$ cat src/rtl/sflash_pkg.sv
// Shared constants, states and opcode decode for the SPI flash target.
// Opcode subset is read-only; quad output depends on SFLASH_TARGET_QUAD_EN.
package sflash_pkg;

    localparam logic [7:0] CMD_READ  = 8'h03;
    localparam logic [7:0] CMD_FREAD = 8'h0B;
    localparam logic [7:0] CMD_DREAD = 8'h3B;
    localparam logic [7:0] CMD_QREAD = 8'h6B;
    localparam logic [7:0] CMD_RDID  = 8'h9F;
    localparam logic [7:0] CMD_RDSR  = 8'h05;

    localparam int DUMMY_CLKS = 8;

    typedef enum logic [2:0] {
        ST_IDLE,
        ST_CMD,
        ST_ADDR,
        ST_DUMMY,
        ST_DATA,
        ST_IGNORE
    } sft_state_t;

    typedef enum logic [1:0] {
        W_SDR,
        W_DUAL,
        W_QUAD
    } width_t;

    typedef enum logic [1:0] {
        SRC_MEM,
        SRC_ID,
        SRC_ZERO
    } src_t;

    typedef struct packed {
        sft_state_t nxt;
        logic       dummy;
        width_t     width;
        src_t       src;
    } cmd_dec_t;

    function automatic cmd_dec_t decode(input logic [7:0] op,
                                        input logic       quad_en);
        cmd_dec_t d;
        d.nxt   = ST_IGNORE;
        d.dummy = 1'b0;
        d.width = W_SDR;
        d.src   = SRC_ZERO;
        case (op)
            CMD_READ: begin
                d.nxt = ST_ADDR;
                d.src = SRC_MEM;
            end
            CMD_FREAD: begin
                d.nxt   = ST_ADDR;
                d.dummy = 1'b1;
                d.src   = SRC_MEM;
            end
            CMD_DREAD: begin
                d.nxt   = ST_ADDR;
                d.dummy = 1'b1;
                d.width = W_DUAL;
                d.src   = SRC_MEM;
            end
            CMD_QREAD: begin
                if (quad_en) begin
                    d.nxt   = ST_ADDR;
                    d.dummy = 1'b1;
                    d.width = W_QUAD;
                    d.src   = SRC_MEM;
                end
            end
            CMD_RDID: begin
                d.nxt = ST_DATA;
                d.src = SRC_ID;
            end
            CMD_RDSR: begin
                d.nxt = ST_DATA;
                d.src = SRC_ZERO;
            end
            default: ;
        endcase
        return d;
    endfunction

endpackage

$ cat src/rtl/sflash_target_if.sv
// Six-wire SPI pins plus the byte-wide memory read port of the target.
// master = controller/memory side, slave = flash target.
interface sflash_target_if;
    import sflash_pkg::*;

    logic        sclk;
    logic        cs_n;
    logic [3:0]  qdi;
    logic [3:0]  qdo;
    logic [3:0]  oe;
    logic [23:0] mem_addr;
    logic        mem_rd;
    logic        mem_ack;
    logic [7:0]  mem_data;

    modport master (
        output sclk, cs_n, qdi, mem_ack, mem_data,
        input  qdo, oe, mem_addr, mem_rd
    );

    modport slave (
        input  sclk, cs_n, qdi, mem_ack, mem_data,
        output qdo, oe, mem_addr, mem_rd
    );

endinterface

$ cat src/rtl/sflash_target_pin_sync.sv
// Two-flop synchronizer for sclk, cs_n and IO[3:0], with sclk/cs_n edge pulses.
// cs_n resets low so a frame already in progress at reset is never seen to start.
module spi_pin_sync
    import sflash_pkg::*;
(
    input  logic       clk,
    input  logic       arstn,
    input  logic       sclk,
    input  logic       cs_n,
    input  logic [3:0] qdi,
    output logic       sclk_rise,
    output logic       sclk_fall,
    output logic       cs_rise,
    output logic       cs_fall,
    output logic [3:0] qdi_s
);

    // bit 5 = sclk (idles high), bit 4 = cs_n, bits 3:0 = IO
    localparam logic [5:0] SYNC_RST = 6'b10_0000;

    logic [5:0] s1_q, s1_d;
    logic [5:0] s2_q, s2_d;
    logic [1:0] prev_q, prev_d;

    // Next values of the synchronizer chain and edge-detect history
    always_comb begin
        s1_d   = {sclk, cs_n, qdi};
        s2_d   = s1_q;
        prev_d = s2_q[5:4];
    end

    // Synchronizer and history registers
    always_ff @(posedge clk or negedge arstn) begin
        if (!arstn) begin
            s1_q   <= SYNC_RST;
            s2_q   <= SYNC_RST;
            prev_q <= SYNC_RST[5:4];
        end else begin
            s1_q   <= s1_d;
            s2_q   <= s2_d;
            prev_q <= prev_d;
        end
    end

    assign sclk_rise = s2_q[5] & ~prev_q[1];
    assign sclk_fall = ~s2_q[5] & prev_q[1];
    assign cs_rise   = s2_q[4] & ~prev_q[0];
    assign cs_fall   = ~s2_q[4] & prev_q[0];
    assign qdi_s     = s2_q[3:0];

endmodule

$ cat src/rtl/sflash_target.sv
// Read-only SPI flash responder: 03/0B/3B/6B/9F/05 over an oversampled bus.
// Define SFLASH_TARGET_QUAD_EN to enable 0x6B and drive IO[3:2].
module sflash_target
    import sflash_pkg::*;
#(
    parameter logic [23:0] JEDEC_ID = 24'hC84015
) (
    input  logic            clk,
    input  logic            arstn,
    sflash_target_if.slave  bus,
    output logic            busy,
    output logic            underrun
);

`ifdef SFLASH_TARGET_QUAD_EN
    localparam logic QUAD_EN = 1'b1;
`else
    localparam logic QUAD_EN = 1'b0;
`endif
    localparam logic [3:0] PIN_MASK = QUAD_EN ? 4'hF : 4'h3;

    logic       sclk_rise, sclk_fall;
    logic       cs_rise, cs_fall;
    logic [3:0] qdi_s;

    spi_pin_sync u_sync (
        .clk       (clk),
        .arstn     (arstn),
        .sclk      (bus.sclk),
        .cs_n      (bus.cs_n),
        .qdi       (bus.qdi),
        .sclk_rise (sclk_rise),
        .sclk_fall (sclk_fall),
        .cs_rise   (cs_rise),
        .cs_fall   (cs_fall),
        .qdi_s     (qdi_s)
    );

    sft_state_t  state_q, state_d;
    logic [4:0]  cnt_q, cnt_d;
    logic [23:0] sr_q, sr_d;
    width_t      width_q, width_d;
    src_t        src_q, src_d;
    logic        dummy_q, dummy_d;
    logic [1:0]  id_idx_q, id_idx_d;
    logic [2:0]  bit_q, bit_d;
    logic [7:0]  tx_q, tx_d;
    logic [3:0]  qdo_q, qdo_d;
    logic [3:0]  oe_q, oe_d;
    logic [23:0] fa_q, fa_d;
    logic        rd_q, rd_d;
    logic        pend_q, pend_d;
    logic        stale_q, stale_d;
    logic        want_q, want_d;
    logic        bvld_q, bvld_d;
    logic [7:0]  buf_q, buf_d;
    logic        unr_q, unr_d;

    cmd_dec_t    dec;
    logic [7:0]  nb;
    logic [2:0]  last;

    // Frame FSM, data shifter, prefetch buffer and fetch issue
    always_comb begin
        state_d  = state_q;
        cnt_d    = cnt_q;
        sr_d     = sr_q;
        width_d  = width_q;
        src_d    = src_q;
        dummy_d  = dummy_q;
        id_idx_d = id_idx_q;
        bit_d    = bit_q;
        tx_d     = tx_q;
        qdo_d    = qdo_q;
        oe_d     = oe_q;
        fa_d     = fa_q;
        rd_d     = 1'b0;
        pend_d   = pend_q;
        stale_d  = stale_q;
        want_d   = want_q;
        bvld_d   = bvld_q;
        buf_d    = buf_q;
        unr_d    = unr_q;
        nb       = 8'h00;
        last     = 3'd7;
        dec      = decode({sr_q[6:0], qdi_s[0]}, QUAD_EN);

        // Address advances the cycle after each issued request
        if (rd_q) begin
            fa_d = fa_q + 24'd1;
        end

        // A return belonging to an aborted frame is dropped
        if (bus.mem_ack) begin
            pend_d = 1'b0;
            if (stale_q) begin
                stale_d = 1'b0;
            end else if (state_q != ST_IDLE) begin
                buf_d  = bus.mem_data;
                bvld_d = 1'b1;
            end
        end

        if (cs_rise) begin
            state_d  = ST_IDLE;
            oe_d     = 4'h0;
            qdo_d    = 4'h0;
            cnt_d    = 5'd0;
            bit_d    = 3'd0;
            id_idx_d = 2'd0;
            bvld_d   = 1'b0;
            want_d   = 1'b0;
            stale_d  = pend_d;
        end else begin
            unique case (state_q)
                ST_IDLE: begin
                    if (cs_fall) begin
                        state_d  = ST_CMD;
                        cnt_d    = 5'd0;
                        bit_d    = 3'd0;
                        id_idx_d = 2'd0;
                        bvld_d   = 1'b0;
                        want_d   = 1'b0;
                        unr_d    = 1'b0;
                    end
                end
                ST_CMD: begin
                    if (sclk_rise) begin
                        sr_d  = {sr_q[22:0], qdi_s[0]};
                        cnt_d = cnt_q + 5'd1;
                        if (cnt_q == 5'd7) begin
                            cnt_d   = 5'd0;
                            state_d = dec.nxt;
                            dummy_d = dec.dummy;
                            width_d = dec.width;
                            src_d   = dec.src;
                        end
                    end
                end
                ST_ADDR: begin
                    if (sclk_rise) begin
                        sr_d  = {sr_q[22:0], qdi_s[0]};
                        cnt_d = cnt_q + 5'd1;
                        if (cnt_q == 5'd23) begin
                            cnt_d   = 5'd0;
                            fa_d    = sr_d;
                            want_d  = 1'b1;
                            state_d = dummy_q ? ST_DUMMY : ST_DATA;
                        end
                    end
                end
                ST_DUMMY: begin
                    if (sclk_rise) begin
                        cnt_d = cnt_q + 5'd1;
                        if (cnt_q == 5'(DUMMY_CLKS - 1)) begin
                            cnt_d   = 5'd0;
                            state_d = ST_DATA;
                        end
                    end
                end
                ST_DATA: begin
                    if (sclk_fall) begin
                        if (bit_q == 3'd0) begin
                            unique case (src_q)
                                SRC_ID: begin
                                    case (id_idx_q)
                                        2'd0:    nb = JEDEC_ID[23:16];
                                        2'd1:    nb = JEDEC_ID[15:8];
                                        2'd2:    nb = JEDEC_ID[7:0];
                                        default: nb = 8'h00;
                                    endcase
                                    if (id_idx_q != 2'd3) begin
                                        id_idx_d = id_idx_q + 2'd1;
                                    end
                                end
                                SRC_MEM: begin
                                    want_d = 1'b1;
                                    if (bvld_d) begin
                                        nb     = buf_d;
                                        bvld_d = 1'b0;
                                    end else begin
                                        nb    = 8'hFF;
                                        unr_d = 1'b1;
                                    end
                                end
                                default: nb = 8'h00;
                            endcase
                        end else begin
                            nb = tx_q;
                        end
                        unique case (width_q)
                            W_DUAL: begin
                                qdo_d = {2'b00, nb[7:6]};
                                oe_d  = 4'b0011;
                                tx_d  = {nb[5:0], 2'b00};
                                last  = 3'd3;
                            end
                            W_QUAD: begin
                                qdo_d = nb[7:4];
                                oe_d  = 4'b1111;
                                tx_d  = {nb[3:0], 4'h0};
                                last  = 3'd1;
                            end
                            default: begin
                                qdo_d = {2'b00, nb[7], 1'b0};
                                oe_d  = 4'b0010;
                                tx_d  = {nb[6:0], 1'b0};
                                last  = 3'd7;
                            end
                        endcase
                        bit_d = (bit_q == last) ? 3'd0 : bit_q + 3'd1;
                    end
                end
                ST_IGNORE: ;
                default: state_d = ST_IDLE;
            endcase
        end

        // One request in flight, and only into an empty buffer
        if (want_d && !pend_d && !bvld_d && (state_d != ST_IDLE)) begin
            rd_d   = 1'b1;
            pend_d = 1'b1;
            want_d = 1'b0;
        end
    end

    // State and datapath registers
    always_ff @(posedge clk or negedge arstn) begin
        if (!arstn) begin
            state_q  <= ST_IDLE;
            cnt_q    <= 5'd0;
            sr_q     <= 24'd0;
            width_q  <= W_SDR;
            src_q    <= SRC_ZERO;
            dummy_q  <= 1'b0;
            id_idx_q <= 2'd0;
            bit_q    <= 3'd0;
            tx_q     <= 8'h00;
            qdo_q    <= 4'h0;
            oe_q     <= 4'h0;
            fa_q     <= 24'd0;
            rd_q     <= 1'b0;
            pend_q   <= 1'b0;
            stale_q  <= 1'b0;
            want_q   <= 1'b0;
            bvld_q   <= 1'b0;
            buf_q    <= 8'h00;
            unr_q    <= 1'b0;
        end else begin
            state_q  <= state_d;
            cnt_q    <= cnt_d;
            sr_q     <= sr_d;
            width_q  <= width_d;
            src_q    <= src_d;
            dummy_q  <= dummy_d;
            id_idx_q <= id_idx_d;
            bit_q    <= bit_d;
            tx_q     <= tx_d;
            qdo_q    <= qdo_d;
            oe_q     <= oe_d;
            fa_q     <= fa_d;
            rd_q     <= rd_d;
            pend_q   <= pend_d;
            stale_q  <= stale_d;
            want_q   <= want_d;
            bvld_q   <= bvld_d;
            buf_q    <= buf_d;
            unr_q    <= unr_d;
        end
    end

    assign bus.qdo      = qdo_q & PIN_MASK;
    assign bus.oe       = oe_q & PIN_MASK;
    assign bus.mem_addr = fa_q;
    assign bus.mem_rd   = rd_q;
    assign busy         = (state_q != ST_IDLE);
    assign underrun     = unr_q;

endmodule

$ cat src/flat_wrapper.sv
// flat-port wrapper written by rule: the top's interface ports become plain ports
module sflash_target_flat import sflash_pkg::*;
#(
    parameter logic [23:0] JEDEC_ID = 24'hC84015
)
  (clk, arstn, busy, underrun, bus_sclk, bus_cs_n, bus_qdi, bus_mem_ack, bus_mem_data, bus_qdo, bus_oe, bus_mem_addr, bus_mem_rd);
  sflash_target_if bus_i ();
  input  logic clk;
  input  logic arstn;
  output logic busy;
  output logic underrun;
  input wire logic [$bits(bus_i.sclk)-1:0] bus_sclk;
  input wire logic [$bits(bus_i.cs_n)-1:0] bus_cs_n;
  input wire logic [$bits(bus_i.qdi)-1:0] bus_qdi;
  input wire logic [$bits(bus_i.mem_ack)-1:0] bus_mem_ack;
  input wire logic [$bits(bus_i.mem_data)-1:0] bus_mem_data;
  output wire logic [$bits(bus_i.qdo)-1:0] bus_qdo;
  output wire logic [$bits(bus_i.oe)-1:0] bus_oe;
  output wire logic [$bits(bus_i.mem_addr)-1:0] bus_mem_addr;
  output wire logic [$bits(bus_i.mem_rd)-1:0] bus_mem_rd;
  assign bus_i.sclk = bus_sclk;
  assign bus_i.cs_n = bus_cs_n;
  assign bus_i.qdi = bus_qdi;
  assign bus_i.mem_ack = bus_mem_ack;
  assign bus_i.mem_data = bus_mem_data;
  assign bus_qdo = bus_i.qdo;
  assign bus_oe = bus_i.oe;
  assign bus_mem_addr = bus_i.mem_addr;
  assign bus_mem_rd = bus_i.mem_rd;
  sflash_target #(.JEDEC_ID(JEDEC_ID)) u_core (.clk(clk), .arstn(arstn), .bus(bus_i), .busy(busy), .underrun(underrun));
endmodule
$ cat config.mk
export PLATFORM = asap7
export DESIGN_NAME = sflash_target_flat
export DESIGN_NICKNAME = d
export VERILOG_FILES = /design/src/rtl/sflash_pkg.sv /design/src/rtl/sflash_target_if.sv /design/src/rtl/sflash_target_pin_sync.sv /design/src/rtl/sflash_target.sv /design/src/flat_wrapper.sv
export SDC_FILE = /design/constraint.sdc
export NUM_CORES = 1
export LEC_CHECK = 0
export BUFFER_PORTS_ARGS = -buffer_cell BUFx2_ASAP7_75t_R
export CAP_MARGIN = 30
export CORE_MARGIN = 1
export CORE_UTILIZATION = 35
export CORNER = BC
export CTS_BUF_LIST = BUFx8_ASAP7_75t_R
export DETAILED_ROUTE_END_ITERATION = 16
export GPL_ROUTABILITY_DRIVEN = 0
export SYNTH_ARGS = -nofsm -noshare
export SYNTH_HDL_FRONTEND = slang
export SYNTH_SLANG_ARGS = --single-unit
$ cat constraint.sdc
# times in ps, capacitances in fF
create_clock -name clk -period 418 [get_ports clk]
set_input_delay 41.8 -clock clk [delete_from_list [all_inputs] [get_ports clk]]
set_output_delay 41.8 -clock clk [all_outputs]
set_load 5 [all_outputs]
$ cat asap7_excerpts/config.mk
# From asap7/config.mk (excerpt)
# A value set with ?= is a default, which the design's own settings replace.
export DONT_USE_CELLS          = *x1p*_ASAP7* *xp*_ASAP7*
export DONT_USE_CELLS          += SDF* ICG*
export PLACE_DENSITY ?= 0.60
export MIN_ROUTING_LAYER       ?= M2
export MIN_CLK_ROUTING_LAYER   ?= M4
export MAX_ROUTING_LAYER       ?= M7
$ cat asap7_excerpts/tech.lef
# From asap7/lef/asap7_tech_1x_201209.lef (excerpt)
LAYER M2
  TYPE ROUTING ;
  DIRECTION HORIZONTAL ;
  WIDTH 0.018 ;
  PITCH 0.045 0.036 ;
END M2
LAYER M3
  TYPE ROUTING ;
  DIRECTION VERTICAL ;
  PITCH 0.036 ;
  WIDTH 0.018 ;
END M3
LAYER M4
  TYPE ROUTING ;
  DIRECTION HORIZONTAL ;
  PITCH 0.048 ;
  WIDTH 0.024 ;
END M4
LAYER M5
  TYPE ROUTING ;
  DIRECTION VERTICAL ;
  PITCH 0.048 ;
  WIDTH 0.024 ;
END M5
LAYER M6
  TYPE ROUTING ;
  DIRECTION HORIZONTAL ;
  PITCH 0.064 ;
  WIDTH 0.032 ;
END M6
LAYER M7
  TYPE ROUTING ;
  DIRECTION VERTICAL ;
  PITCH 0.064 ;
  WIDTH 0.032 ;
  TYPE ROUTING ;
  DIRECTION VERTICAL ;
END M7
# From asap7/lef/asap7sc7p5t_28_R_1x_220121a.lef (excerpt)
SITE asap7sc7p5t
  CLASS CORE ;
  SIZE 0.054 BY 0.270 ;
END asap7sc7p5t
$ cat asap7_excerpts/setRC.tcl
# From asap7/setRC.tcl (excerpt)
# kohm/um and fF/um, for estimates until the routed wires are extracted.
set_layer_rc -layer M2 -resistance 4.62311E-02 -capacitance 1.84542E-01
set_layer_rc -layer M3 -resistance 3.63251E-02 -capacitance 1.53955E-01
set_layer_rc -layer M4 -resistance 2.03083E-02 -capacitance 1.89434E-01
set_layer_rc -layer M5 -resistance 1.93005E-02 -capacitance 1.71593E-01
set_layer_rc -layer M6 -resistance 1.18619E-02 -capacitance 1.76146E-01
set_layer_rc -layer M7 -resistance 1.25311E-02 -capacitance 1.47030E-01
set_wire_rc -signal -resistance 3.23151E-02 -capacitance 1.73323E-01
set_wire_rc -clock -resistance 5.13971E-02 -capacitance 1.44549E-01
$ cat asap7_excerpts/cells.lib
/* An excerpt, not the whole library; the values are those that the flow read. Cells: for some kinds
   of gate, the type with the most instances after synthesis (run 1). Some cells of the worst setup
   path after layout (run 1) are included. Some of that path's arcs have their delay table, with
   only the index points near the path's slews and loads. Units and nominal conditions, the same in
   each file, are given once. Other cells, attributes and tables are omitted. */
/* asap7/lib/NLDM/asap7sc7p5t_INVBUF_RVT_FF_nldm_220122.lib.gz */
library (asap7sc7p5t_INVBUF_RVT_FF_nldm_211120) {
  delay_model : table_lookup;
  capacitive_load_unit (1,ff);
  leakage_power_unit : "1pW";
  time_unit : "1ps";
  voltage_unit : "1V";
  nom_temperature : 0;
  nom_voltage : 0.77;
  operating_conditions (PVT_0P77V_0C) {
    process : 1;
    temperature : 0;
    voltage : 0.77;
  }
  lu_table_template (delay_template_7x7_x1) {
    variable_1 : input_net_transition;
    variable_2 : total_output_net_capacitance;
  }
  cell (INVx1_ASAP7_75t_R) {
    area : 0.04374;
    leakage_power () {
      value : 32.6162;
    }
    pin (Y) {
      direction : output;
      function : "!A";
      timing () {
        related_pin : "A";
        timing_sense : negative_unate;
        timing_type : combinational;
        cell_fall (delay_template_7x7_x1) {
          index_1 ("80, 160");
          index_2 ("1.44, 2.88");
          values ( \
            "16.525, 24.021", \
            "20.6049, 30.6629" \
          );
        }
      }
    }
    pin (A) {
      direction : input;
      capacitance : 0.683716;
      rise_capacitance : 0.683678;
      fall_capacitance : 0.683716;
    }
  }
}
/* asap7/lib/NLDM/asap7sc7p5t_OA_RVT_FF_nldm_211120.lib.gz */
library (asap7sc7p5t_OA_RVT_FF_nldm_211120) {
  cell (OA21x2_ASAP7_75t_R) {
    area : 0.10206;
    leakage_power () {
      value : 118.393;
    }
    pin (Y) {
      direction : output;
      function : "(A1 * B) + (A2 * B)";
    }
    pin (A1) {
      direction : input;
      capacitance : 0.618357;
      rise_capacitance : 0.61012;
      fall_capacitance : 0.618357;
    }
    pin (A2) {
      direction : input;
      capacitance : 0.64849;
      rise_capacitance : 0.64849;
      fall_capacitance : 0.648421;
    }
    pin (B) {
      direction : input;
      capacitance : 0.636321;
      rise_capacitance : 0.636321;
      fall_capacitance : 0.629252;
    }
  }
}
/* asap7/lib/NLDM/asap7sc7p5t_SIMPLE_RVT_FF_nldm_211120.lib.gz */
library (asap7sc7p5t_SIMPLE_RVT_FF_nldm_250407) {
  lu_table_template (delay_template_7x7) {
    variable_1 : input_net_transition;
    variable_2 : total_output_net_capacitance;
  }
  cell (AND3x1_ASAP7_75t_R) {
    area : 0.08748;
    pin (Y) {
      direction : output;
      function : "(A * B * C)";
      timing () {
        related_pin : "B";
        timing_sense : positive_unate;
        timing_type : combinational;
        cell_fall (delay_template_7x7) {
          index_1 ("20, 40, 80");
          index_2 ("2.88, 5.76");
          values ( \
            "20.6945, 27.4595", \
            "24.4796, 31.3095", \
            "29.6995, 36.5348" \
          );
        }
      }
    }
    pin (A) {
      direction : input;
      capacitance : 0.653322;
      rise_capacitance : 0.652422;
      fall_capacitance : 0.653322;
    }
    pin (B) {
      direction : input;
      capacitance : 0.612447;
      rise_capacitance : 0.612447;
      fall_capacitance : 0.601276;
    }
    pin (C) {
      direction : input;
      capacitance : 0.645417;
      rise_capacitance : 0.645417;
      fall_capacitance : 0.633478;
    }
  }
  cell (NAND2x1_ASAP7_75t_R) {
    area : 0.08748;
    cell_leakage_power : 73.0228;
    leakage_power () {
      value : 73.0228;
    }
    pin (Y) {
      direction : output;
      function : "(!A) + (!B)";
    }
    pin (A) {
      direction : input;
      capacitance : 1.07898;
      rise_capacitance : 1.07898;
      fall_capacitance : 1.04531;
    }
    pin (B) {
      direction : input;
      capacitance : 1.08055;
      rise_capacitance : 1.07894;
      fall_capacitance : 1.08055;
    }
  }
  cell (OR3x1_ASAP7_75t_R) {
    area : 0.08748;
    pin (Y) {
      direction : output;
      function : "(A) + (B) + (C)";
      timing () {
        related_pin : "C";
        timing_sense : positive_unate;
        timing_type : combinational;
        cell_fall (delay_template_7x7) {
          index_1 ("20, 40");
          index_2 ("1.44, 2.88, 5.76");
          values ( \
            "24.8895, 29.1497, 36.5426", \
            "27.5249, 31.9081, 39.4055" \
          );
        }
      }
    }
    pin (A) {
      direction : input;
      capacitance : 0.653695;
      rise_capacitance : 0.653695;
      fall_capacitance : 0.652467;
    }
    pin (B) {
      direction : input;
      capacitance : 0.613187;
      rise_capacitance : 0.60146;
      fall_capacitance : 0.613187;
    }
    pin (C) {
      direction : input;
      capacitance : 0.646268;
      rise_capacitance : 0.633163;
      fall_capacitance : 0.646268;
    }
  }
  cell (XNOR2x2_ASAP7_75t_R) {
    area : 0.16038;
    pin (Y) {
      direction : output;
      function : "(A * B) + (!A * !B)";
      timing () {
        related_pin : "B";
        timing_sense : non_unate;
        timing_type : combinational;
        cell_rise (delay_template_7x7) {
          index_1 ("5, 10");
          index_2 ("1.44, 2.88");
          values ( \
            "20.2804, 22.5535", \
            "21.748, 24.0141" \
          );
        }
      }
    }
    pin (A) {
      direction : input;
      capacitance : 1.08224;
      rise_capacitance : 1.07583;
      fall_capacitance : 1.08224;
    }
    pin (B) {
      direction : input;
      capacitance : 1.01434;
      rise_capacitance : 1.01434;
      fall_capacitance : 0.918217;
    }
  }
}
/* asap7/lib/NLDM/asap7sc7p5t_SEQ_RVT_FF_nldm_220123.lib */
library (asap7sc7p5t_SEQ_RVT_FF_nldm_220123) {
  lu_table_template (delay_template_7x7) {
    variable_1 : input_net_transition;
    variable_2 : total_output_net_capacitance;
  }
  cell (DFFASRHQNx1_ASAP7_75t_R) {
    area : 0.37908;
    leakage_power () {
      value : 190.671;
    }
    pin (QN) {
      direction : output;
      function : "IQN";
      timing () {
        related_pin : "CLK";
        timing_sense : non_unate;
        timing_type : rising_edge;
        cell_rise (delay_template_7x7) {
          index_1 ("5, 10, 20");
          index_2 ("2.88, 5.76, 11.52");
          values ( \
            "46.3054, 55.9834, 72.4464", \
            "47.8334, 57.5094, 74.0094", \
            "50.5411, 60.2201, 76.7139" \
          );
        }
      }
    }
    pin (CLK) {
      direction : input;
      capacitance : 0.503152;
      rise_capacitance : 0.503152;
      fall_capacitance : 0.502958;
    }
    pin (D) {
      direction : input;
      capacitance : 0.623429;
      rise_capacitance : 0.623429;
      fall_capacitance : 0.620511;
    }
    pin (RESETN) {
      direction : input;
      capacitance : 0.802909;
      rise_capacitance : 0.802909;
      fall_capacitance : 0.800303;
    }
    pin (SETN) {
      direction : input;
      capacitance : 1.16446;
      rise_capacitance : 1.16211;
      fall_capacitance : 1.16446;
    }
    ff (IQN,IQNN) {
      clear : "!SETN";
      clocked_on : "CLK";
      next_state : "!D";
      preset : "!RESETN";
    }
  }
}
Use of the excerpt's cells after synthesis (run 1)
instances and area
  library cell                   number  total area (µm²)
  DFFASRHQNx1                    97      36.771
  INVx1                          75      3.280
  OA21x2                         44      4.491
  NAND2x1                        42      3.674
  OR3x1                          31      2.712
  AND3x1                         29      2.537
  XNOR2x2                        14      2.245
  types not in the excerpt (34)  198     21.054
  total                          530     76.764

Cell delays on the worst setup path of the routed design (run 1)
With extracted wires. A load is pins plus wire; the timer also models wire resistance, so a delay can differ from the table's value at that load.

start of the path
  path kind = register to register
  clock arrival at the launching flip-flop = 40.5 ps

arcs
  library cell  pins     edge in and out  input wire delay (ps)  slew at the input (ps)  output load (fF)  arc delay (ps)
  DFFASRHQNx1   CLK->QN  rise->rise       0.0                    13.4                    8.97              67.0
  AND3x1        A->Y     rise->rise       0.8                    64.6                    13.47             59.8
  INVx1         A->Y     rise->fall       2.0                    89.3                    2.22              21.2
  OR3x1         C->Y     fall->fall       0.2                    28.9                    3.98              32.8
  AND3x1        B->Y     fall->fall       0.9                    26.2                    5.59              27.8
  OR2x2         B->Y     fall->fall       0.8                    32.2                    1.76              24.1
  XNOR2x2       B->Y     fall->rise       0.1                    9.5                     0.68              20.4
  AND2x2        B->Y     rise->rise       0.1                    7.0                     0.94              14.2

at the end point
  data arrival time = 312.6 ps
  required time = 447.6 ps
  setup slack = 135.0 ps

==> impl_metrics.env, run 1 <==
export IMPL_status="completed"
export IMPL_dieArea_um2=283
export IMPL_p_sw_frac=0.351
export IMPL_synth_seq_area_share=0.479
export IMPL_combPwrFrac=0.262
export IMPL_setup_violations=0
export IMPL_overflow=0
export IMPL_cts_htree_levels=3
export IMPL_hold_depth=2
export IMPL_synth_comb_area_leader="simple AND/OR/NAND/NOR gates"
export IMPL_vias=5299
export IMPL_die_y_um=16.8
export IMPL_tns_ps=0
export IMPL_crit_required_ps=448
export IMPL_powerDensity_mw_per_mm2=10300
export IMPL_clock_skew_ps=3.75
export IMPL_diodes=0
export IMPL_io_buffer_count=44
export IMPL_worst_pin_slew_ps=173
export IMPL_worstPathArrival_ps=313
export IMPL_synth_area_um2=76.8
export IMPL_grt_max_degree=49
export IMPL_r2r_end="u_core.cnt_q[3]$_DFFE_PN0P_"
export IMPL_synth_simple_gate_area_frac=0.218
export IMPL_start_util=0.357
export IMPL_tritoncts="done"
export IMPL_yosysTopAreaCell="DFFASRHQNx1"
export IMPL_synthCells=530
export IMPL_synth_top_area_share=0.479
export IMPL_rrSetupSlack_ps=135
export IMPL_max_freq_ghz=3.53
export IMPL_drt_iter0_markers=167
export IMPL_ys_warn_count=1
export IMPL_crit_reg2reg_launch="u_core.state_q[0]$_DFF_PN0_"
export IMPL_root_buffer="BUFx8"
export IMPL_area_growth_pct=14.6
export IMPL_ir_worst_vdd_v=0.00239
export IMPL_layout_drive_gt1_share=0.260
export IMPL_min_period_ps=283
export IMPL_yosys_top_cells_area="DFFASRHQNx1 48%, OA21x2 5.8%, NAND2x1 4.8%"
export IMPL_cts_setup_buffers=0
export IMPL_detail_route_wl_per_cell_um=1.89
export IMPL_worst_r2r_cell_count=7
export IMPL_p_seq_frac=0.465
export IMPL_avgSynthCellArea_um2=0.145
export IMPL_io_pins=52
export IMPL_worstSetupEndpointType="register"
export IMPL_die_w_um=16.8
export IMPL_viasPerCell=6.82
export IMPL_clockPowerShare=0.272
export IMPL_cap_violations=0
export IMPL_hold_viol=0
export IMPL_slew_headroom=0.460
export IMPL_ys_async_sr_fraction=1.00
export IMPL_critPathLaunchType="register"
export IMPL_grt_pass1_wl_mm=2.38
export IMPL_yosysUniqueCellTypes=41
export IMPL_cp_max_fo=13
export IMPL_clkTransAtPathRegs_ps=14
export IMPL_hp_start="bus_cs_n"
export IMPL_cts_buffer_depth=2
export IMPL_fp_coreArea_um2=215
export IMPL_critPathKind="reg2reg"
export IMPL_pre_cts_ws_ps=138
export IMPL_grt_pass1_vias=4941
export IMPL_yosys_area_share_adder=0
export IMPL_cts_buffers=9
export IMPL_drtPass1Iterations=4
export IMPL_rsz0062_at_grt="no"
export IMPL_leakage_nw=44.6
export IMPL_drc=0
export IMPL_clk_latency_ps=43
export IMPL_hp_class="in2reg"
export IMPL_fin_crit_sh=0.677
export IMPL_worst_hold_path_endpoint="u_core.u_sync.s1_q[4]$_DFF_PN0_"
export IMPL_synth_xor_area_frac=0.0334
export IMPL_ys_ff_latch=97
export IMPL_wirelength_mm=1.47
export IMPL_rows=54
export IMPL_grtUsageTotal=0.0637
export IMPL_synth_compound_area_frac=0.198
export IMPL_nets=681
export IMPL_switching_power_mw=0.320
export IMPL_setup_slack_ps=135
export IMPL_cts_num_sinks=97
export IMPL_synth_ff_type="DFFASRHQNx1"
export IMPL_ant_nets=0
export IMPL_hpwlAfterDp_mm=1.04
export IMPL_slew_violations=0
export IMPL_power_internal_mw=0.590
==> registers in the layout, summed over array words and instances, names as in the netlist, 2 cells and up <==
name,count
u_core.state_q,3
u_core.oe_q,2
u_core.u_sync.s2_q,3
u_core.u_sync.s1_q,3
u_core.id_idx_q,2
u_core.cnt_q,5
u_core.tx_q,7
u_core.buf_q,8
u_core.sr_q,23
u_core.bus.mem_addr,24
u_core.qdo_q,2
u_core.bit_q,3
u_core.u_sync.prev_q,2
u_core.src_q,2
==> metal layers <==
metal	global-route usage	routed length, µm	part of all wire	vias to the layer above
M2	0.152	612	0.42	3020
M6	0	0	0	0
M7	0	0	0	-
M4	0.0110	83	0.057	56
M3	0.125	720	0.49	251
M5	0.0235	51	0.035	0
M1	-	-	-	1972
==> power by group through the flow <==
stage,logic [mW],registers (mW),clock network [mW]
global route,0.251,0.428,0.262
finish,0.239,0.423,0.248
global placement,0.234,0.429,0
CTS,0.238,0.424,0.253
floorplan,0.230,0.412,0
detailed placement,0.237,0.431,0
==> critical path: stages, from the launching register on <==
cell	delay, ps
DFFASRHQNx1	67
AND3x1	60
INVx1	21
OR3x1	33
AND3x1	28
OR2x2	24
XNOR2x2	20
AND2x2	14
==> synthesized netlist by cell type (all sizes together) (16+ instances only) <==
cell type	n
AND2	28
AND3	29
AO21	29
AOI21	19
BUF	25
DFFASRHQN	97
INV	75
NAND2	42
OA21	44
OAI21	16
OR3	31
OR4	16
==> layout make-up <==
| type | count | area (µm²) |
|---|---|---|
| multi-input combinational | 331 | 34.5 |
| inverter | 75 | 3.28 |
| fill | 1069 | 127 |
| clock inverter | 5 | 0.365 |
| sequential | 97 | 36.8 |
| tap | 108 | 3.15 |
| tie | 101 | 4.42 |
| clock buffer | 11 | 1.92 |
| timing repair buffer | 49 | 3.60 |
==> placed cells by master, fill, tap and decap left out, drive strengths merged, types with 3 or more instances in the layout <==
| cell | instances |
|---|---|
| NAND2 | 42 |
| BUF | 60 |
| AO32 | 3 |
| AOI221 | 4 |
| OR4 | 16 |
| TIELO | 4 |
| INV | 80 |
| AND3 | 29 |
| OR3 | 31 |
| XNOR2 | 14 |
| OA21 | 44 |
| DFFASRHQN | 97 |
| AND4 | 8 |
| NOR2 | 7 |
| AO21 | 29 |
| OR2 | 6 |
| AOI21 | 19 |
| AND2 | 28 |
| OR5 | 4 |
| AND5 | 5 |
| TIEHI | 97 |
| NOR3 | 3 |
| OA211 | 9 |
| OAI21 | 16 |
==> kinds of logic (layout without fill, tap and decap cells) <==
logic type	Yosys count	after routing
compound gates	135	135
xor+xnor	16	16
buf+inv	100	140
flops	97	97
other cells	2	101
simple gates	180	180
==> worst max-delay path by stage <==
| stage | start | to |
|---|---|---|
| finish | u_core.state_q[0]$_DFF_PN0_ | u_core.cnt_q[3]$_DFFE_PN0P_ |
| global route | u_core.state_q[0]$_DFF_PN0_ | u_core.cnt_q[3]$_DFFE_PN0P_ |
| CTS | u_core.state_q[0]$_DFF_PN0_ | u_core.cnt_q[3]$_DFFE_PN0P_ |
| detailed placement | u_core.state_q[0]$_DFF_PN0_ | u_core.cnt_q[3]$_DFFE_PN0P_ |
| global placement | u_core.state_q[0]$_DFF_PN0_ | u_core.cnt_q[3]$_DFFE_PN0P_ |
| floorplan | u_core.bus.mem_rd$_DFF_PN0_ | u_core.bus.mem_addr[19]$_DFF_PN0_ |
==> metrics by stage <==
step	cell area (µm²)	hold slack, ps	utilization	std cells	power (mW)
6_report	88.0	9.81	0.409	777	0.910
5_1_grt	88.0	7.80	0.409	777	0.941
4_1_cts	88.0	7.92	0.409	777	0.915
3_5_place_dp	85.5	31.2	0.398	758	0.667
3_3_place_gp	85.5	31.1	0.398	758	0.663
2_1_floorplan	81.1	16.0	-	629	0.642
==> what timing repair did <==
action	4_1_cts	5_1_grt
hold endpoints to repair	3	0
hold buffers	3	0
gates resized for setup	0	0
setup endpoints to repair	0	0
No activity file was read; power rests on OpenSTA's default activity.
==> run 2: changes to the inputs <==
clock period = 260 ps   (was 418 ps; I/O delays follow)
==> run 2 against run 1 <==
Net effect:
- final cell count up 3.6%
- core utilization up 1.1 points
- die area unchanged
- sequential share of layout area down 1.1 points
- global-route usage up 0.20 points
- clock skew down 0.93 ps
==> impl_metrics.env, run 2 (same netlist as run 1, synthesis figures left out) <==
export IMPL_status="completed"
export IMPL_detail_route_wl_per_cell_um=1.83
export IMPL_dieArea_um2=283
export IMPL_setup_violations=0
export IMPL_io_pins=52
export IMPL_grt_max_degree=31
export IMPL_root_buffer="BUFx8"
export IMPL_setup_slack_ps=7.91
export IMPL_worstPathArrival_ps=281
export IMPL_grt_pass1_vias=5032
export IMPL_critPathLaunchType="register"
export IMPL_slew_headroom=0.680
export IMPL_hpwlAfterDp_mm=1.11
export IMPL_clk_latency_ps=42
export IMPL_overflow=0
export IMPL_leakage_nw=47.1
export IMPL_crit_required_ps=289
export IMPL_largest_register_ff_count=24
export IMPL_cts_htree_levels=3
export IMPL_clkTransAtPathRegs_ps=14
export IMPL_drt_iter0_markers=153
export IMPL_cp_max_fo=8
export IMPL_critPathKind="reg2reg"
export IMPL_cts_setup_buffers=0
export IMPL_viasPerCell=6.67
export IMPL_worstSetupEndpointType="register"
export IMPL_ir_worst_vdd_v=0.00450
export IMPL_rows=54
export IMPL_tritoncts="done"
export IMPL_cap_violations=0
export IMPL_max_freq_ghz=3.97
export IMPL_layout_drive_gt1_share=0.290
export IMPL_drc=0
export IMPL_vias=5366
export IMPL_layout_common_cells="97 x DFFASRHQNx1, 97 x TIEHIx1, 76 x INVx1"
export IMPL_wirelength_mm=1.47
export IMPL_drtPass1Iterations=4
export IMPL_min_period_ps=252
export IMPL_fp_coreArea_um2=215
export IMPL_worst_pin_slew_ps=103
export IMPL_grt_pass1_wl_mm=2.44
export IMPL_slew_violations=0
export IMPL_n_fill_cell=1101
export IMPL_nets=709
export IMPL_die_y_um=16.8
export IMPL_cts_buffer_depth=2
export IMPL_cts_num_sinks=97
export IMPL_io_buffer_count=44
export IMPL_powerDensity_mw_per_mm2=16400
export IMPL_diodes=0
export IMPL_clock_skew_ps=2.82
export IMPL_cts_buffers=9
export IMPL_hp_class="in2async"
export IMPL_hold_viol=0
export IMPL_die_w_um=16.8
export IMPL_pre_cts_ws_ps=6.77
export IMPL_grtUsageTotal=0.0657
export IMPL_tns_ps=0
export IMPL_fin_crit_sh=0.970
export IMPL_ant_nets=0
export IMPL_rsz0062_at_grt="no"
export IMPL_area_growth_pct=17.7
export IMPL_start_util=0.357
run 2: report_power, final:
part	total (mW)	internal, mW	switching [mW]
clock network	0.398	0.200	0.198
logic	0.421	0.199	0.222
registers	0.667	0.565	0.102
run 2: final cells by class:
cell class | instances | area [µm²] | area share
Multi-Input combinational cell | 331 | 34.5 | 0.382
Sequential cell | 97 | 36.8 | 0.407
Tie cell | 101 | 4.42 | 0.0489
Tap cell | 108 | 3.15 | 0.0349
Timing Repair Buffer | 77 | 5.92 | 0.0655
Clock inverter | 5 | 0.365 | 0.00404
Clock buffer | 11 | 1.92 | 0.0213
Inverter | 75 | 3.28 | 0.0363
run 2: critical path, cell delays in order (launching register included):
cell         delay [ps]
DFFASRHQNx1          43
OR5x1                46
OR4x2                45
OR4x1                39
OR3x1                27
XNOR2x2              22
OA21x2               15
run 2: path summary, 6_finish.rpt:
check / start / end / slack (ps) / cells after the start
setup / recovery: u_core.bus.mem_rd$_DFF_PN0_ / u_core.bus.mem_addr[19]$_DFF_PN0_ / 8 / 6
hold / removal: arstn / u_core.u_sync.s1_q[4]$_DFF_PN0_ / 4 / 2
setup reg to reg: u_core.bus.mem_rd$_DFF_PN0_ / u_core.bus.mem_addr[19]$_DFF_PN0_ / 8 / 6
hold reg to reg: u_core.u_sync.s1_q[4]$_DFF_PN0_ / u_core.u_sync.s2_q[4]$_DFF_PN0_ / 31 / 1
max in group asynchronous: arstn / u_core.sr_q[7]$_DFFE_PN0P_ / 177 / 3
min in group clk: bus_sclk / u_core.u_sync.s1_q[5]$_DFF_PN1_ / 5 / 3
run 2: repair_timing:
action	CTS	global route
setup endpoints to repair	0	2
hold buffers	12	0
endpoints found under the hold margin	24	0
resized for setup	0	0
run 2: per-layer routing:
layer  wire length [µm]  vias up  global-route usage
M1                    -     2028                   -
M2                  593     3034               0.156
M3                  746      255               0.132
M4                   91       49              0.0125
M5                   42        0              0.0210
M6                    0        0                   0
M7                    0        -                   0
run 2: metrics by stage:
stage | instances | hold WS [ps] | total power, mW | util | cell area (µm²)
after floorplan | 629 | 0.208 | 1.03 | - | 81.1
after global placement | 777 | 27.1 | 1.08 | 0.406 | 87.2
after detailed placement | 777 | 27.1 | 1.09 | 0.406 | 87.2
after CTS | 805 | 4.26 | 1.49 | 0.420 | 90.3
after global routing | 805 | 3.58 | 1.54 | 0.420 | 90.3
final | 805 | 4.25 | 1.49 | 0.420 | 90.3
==> run 3: changes to the inputs <==
CELL_PAD_IN_SITES_DETAIL_PLACEMENT = 1   (was default)
CELL_PAD_IN_SITES_GLOBAL_PLACEMENT = 1   (was default)
PLACE_DENSITY_LB_ADDON = 0.1   (was default)
SETUP_SLACK_MARGIN = 15.0   (was default)
clock period = 250 ps   (was 260 ps; I/O delays follow)
==> run 3 against run 2 <==
Net effect:
- clock power grew 2%
- worst setup slack gained 11 ps
- largest power group unchanged
- via count grew 1.7%
- final cell count grew 1.7%
==> impl_metrics.env, run 3 (same netlist as run 1, synthesis figures left out) <==
export IMPL_status="completed"
export IMPL_nets=724
export IMPL_final_area_um2=91.7
export IMPL_hold_slack_ps=3.84
export IMPL_grt_pass1_wl_mm=2.63
export IMPL_drt_iter0_markers=118
export IMPL_area_growth_pct=19.5
export IMPL_fp_coreArea_um2=215
export IMPL_viasPerCell=6.66
export IMPL_cap_violations=0
export IMPL_layout_cells_non_filler=819
export IMPL_cts_buffer_depth=2
export IMPL_critPathLaunchType="register"
export IMPL_hold_viol=0
export IMPL_grtUsageTotal=0.0711
export IMPL_cp_max_fo=5
export IMPL_m2Wirelength_um=707
export IMPL_leakage_nw=49.0
export IMPL_io_buffer_count=44
export IMPL_grt_pass1_vias=5315
export IMPL_die_w_um=16.8
export IMPL_dieArea_um2=283
export IMPL_die_y_um=16.8
export IMPL_tritoncts="done"
export IMPL_detail_route_wl_per_cell_um=1.97
export IMPL_ant_nets=0
export IMPL_cpPeakStageDelay_ps=43
export IMPL_cts_buffers=9
export IMPL_rsz0062_at_grt="yes"
export IMPL_cts_htree_levels=3
export IMPL_root_buffer="BUFx8"
export IMPL_drc=0
export IMPL_slew_headroom=0.661
export IMPL_layout_drive_gt1_share=0.304
export IMPL_slew_violations=0
export IMPL_clkTransAtPathRegs_ps=15
export IMPL_hp_class="in2reg"
export IMPL_vias=5455
export IMPL_drtPass1Iterations=4
export IMPL_clock_skew_ps=3.06
export IMPL_clk_latency_ps=42
export IMPL_cts_num_sinks=97
export IMPL_rows=54
export IMPL_powerDensity_mw_per_mm2=17100
export IMPL_ir_worst_vdd_v=0.00419
export IMPL_worstPathArrival_ps=259
export IMPL_m3_length_um=786
export IMPL_postCtsResizedCells=0
export IMPL_hpwlAfterDp_mm=1.20
export IMPL_io_pins=52
export IMPL_worst_pin_slew_ps=108
export IMPL_fin_crit_sh=0.926
export IMPL_dp_cells=786
export IMPL_setup_violations=0
export IMPL_n_fill_cell=1364
export IMPL_tns_ps=0
export IMPL_min_period_ps=232
export IMPL_start_util=0.357
export IMPL_worstSetupEndpointType="register"
export IMPL_grt_max_degree=31
export IMPL_max_freq_ghz=4.32
export IMPL_wl_m4_um=81
export IMPL_cp_slowest_cell="DFFASRHQNx1"
export IMPL_layout_common_cells="97 x DFFASRHQNx1, 97 x TIEHIx1, 76 x INVx1"
export IMPL_place_area_um2=88.2
export IMPL_crit_required_ps=278
export IMPL_diodes=0
export IMPL_wirelength_mm=1.61
export IMPL_path_cells="OR5x1 > OR4x2 > BUFx3 > OR4x1 > OAI21x1 > AO21x1 > OA21x2"
export IMPL_critPathKind="reg2reg"
export IMPL_largest_register_ff_count=24
export IMPL_overflow=0
==> run 3: cell count changes in the layout (fill, tap and decap cells not counted) <==
cell and delta:
BUFx6f +4, BUFx3 +11, INVx2 +1, INVx3 +1, INVx4 -3
==> run 3: critical path, delay by kind of cell, from the launching register on <==
kind / cells / cell delay, ps
AOI/OAI and AO/OA: 3 / 41
buffers and inverters: 1 / 20
DFF: 1 / 43
and+or+nand+nor: 3 / 110
==> run 3: routing by layer <==
metal,share of wire,track usage
M2,0.44,0.174
M3,0.49,0.139
M4,0.050,0.0140
M5,0.024,0.0205
M6,0,0
M7,0,0
==> run 3: worst paths after layout <==
check / cells past startpoint / start / slack, ps / endpoint
worst max-delay path: 7 / u_core.bus.mem_addr[0]$_DFF_PN0_ / 18 / u_core.bus.mem_addr[14]$_DFF_PN0_
worst min-delay path: 3 / bus_cs_n / 4 / u_core.u_sync.s1_q[4]$_DFF_PN0_
worst max register to register: 7 / u_core.bus.mem_addr[0]$_DFF_PN0_ / 18 / u_core.bus.mem_addr[14]$_DFF_PN0_
worst min register to register: 1 / u_core.u_sync.s1_q[4]$_DFF_PN0_ / 31 / u_core.u_sync.s2_q[4]$_DFF_PN0_
max in group asynchronous: 3 / arstn / 164 / u_core.sr_q[15]$_DFFE_PN0P_
min in group asynchronous: 2 / arstn / 10 / u_core.cnt_q[0]$_DFFE_PN0P_
==> run 3: per-stage QoR <==
step | setup WS [ps] | util | total power, mW
floorplan | 3.72 | - | 1.07
global placement | 16.6 | 0.410 | 1.15
detailed placement | 14.4 | 0.410 | 1.15
CTS | 16.2 | 0.425 | 1.56
global route | 12.7 | 0.427 | 1.62
finish | 18.5 | 0.427 | 1.57
==> run 3: power by group <==
group	switching (mW)	internal [mW]
combinational	0.242	0.233
clock	0.200	0.204
sequential	0.0982	0.587
==> run 3: area by class of cell <==
class                   count  area [µm²]  share of cell area
tie cells                 101        4.42              0.0482
flip-flops and latches     97        36.8               0.401
well taps                 108        3.15              0.0343
clock inverters             4       0.233             0.00254
multi-input cells         331        34.5               0.376
repair buffers             92        7.46              0.0814
inverters                  75        3.28              0.0358
clock buffers              11        1.92              0.0210
==> run 3: repair_timing <==
action	CTS	global route
pin swaps	0	6
endpoints found under the setup margin	1	7
setup buffers	1	5
hold buffers	12	0
hold endpoints to repair	13	0
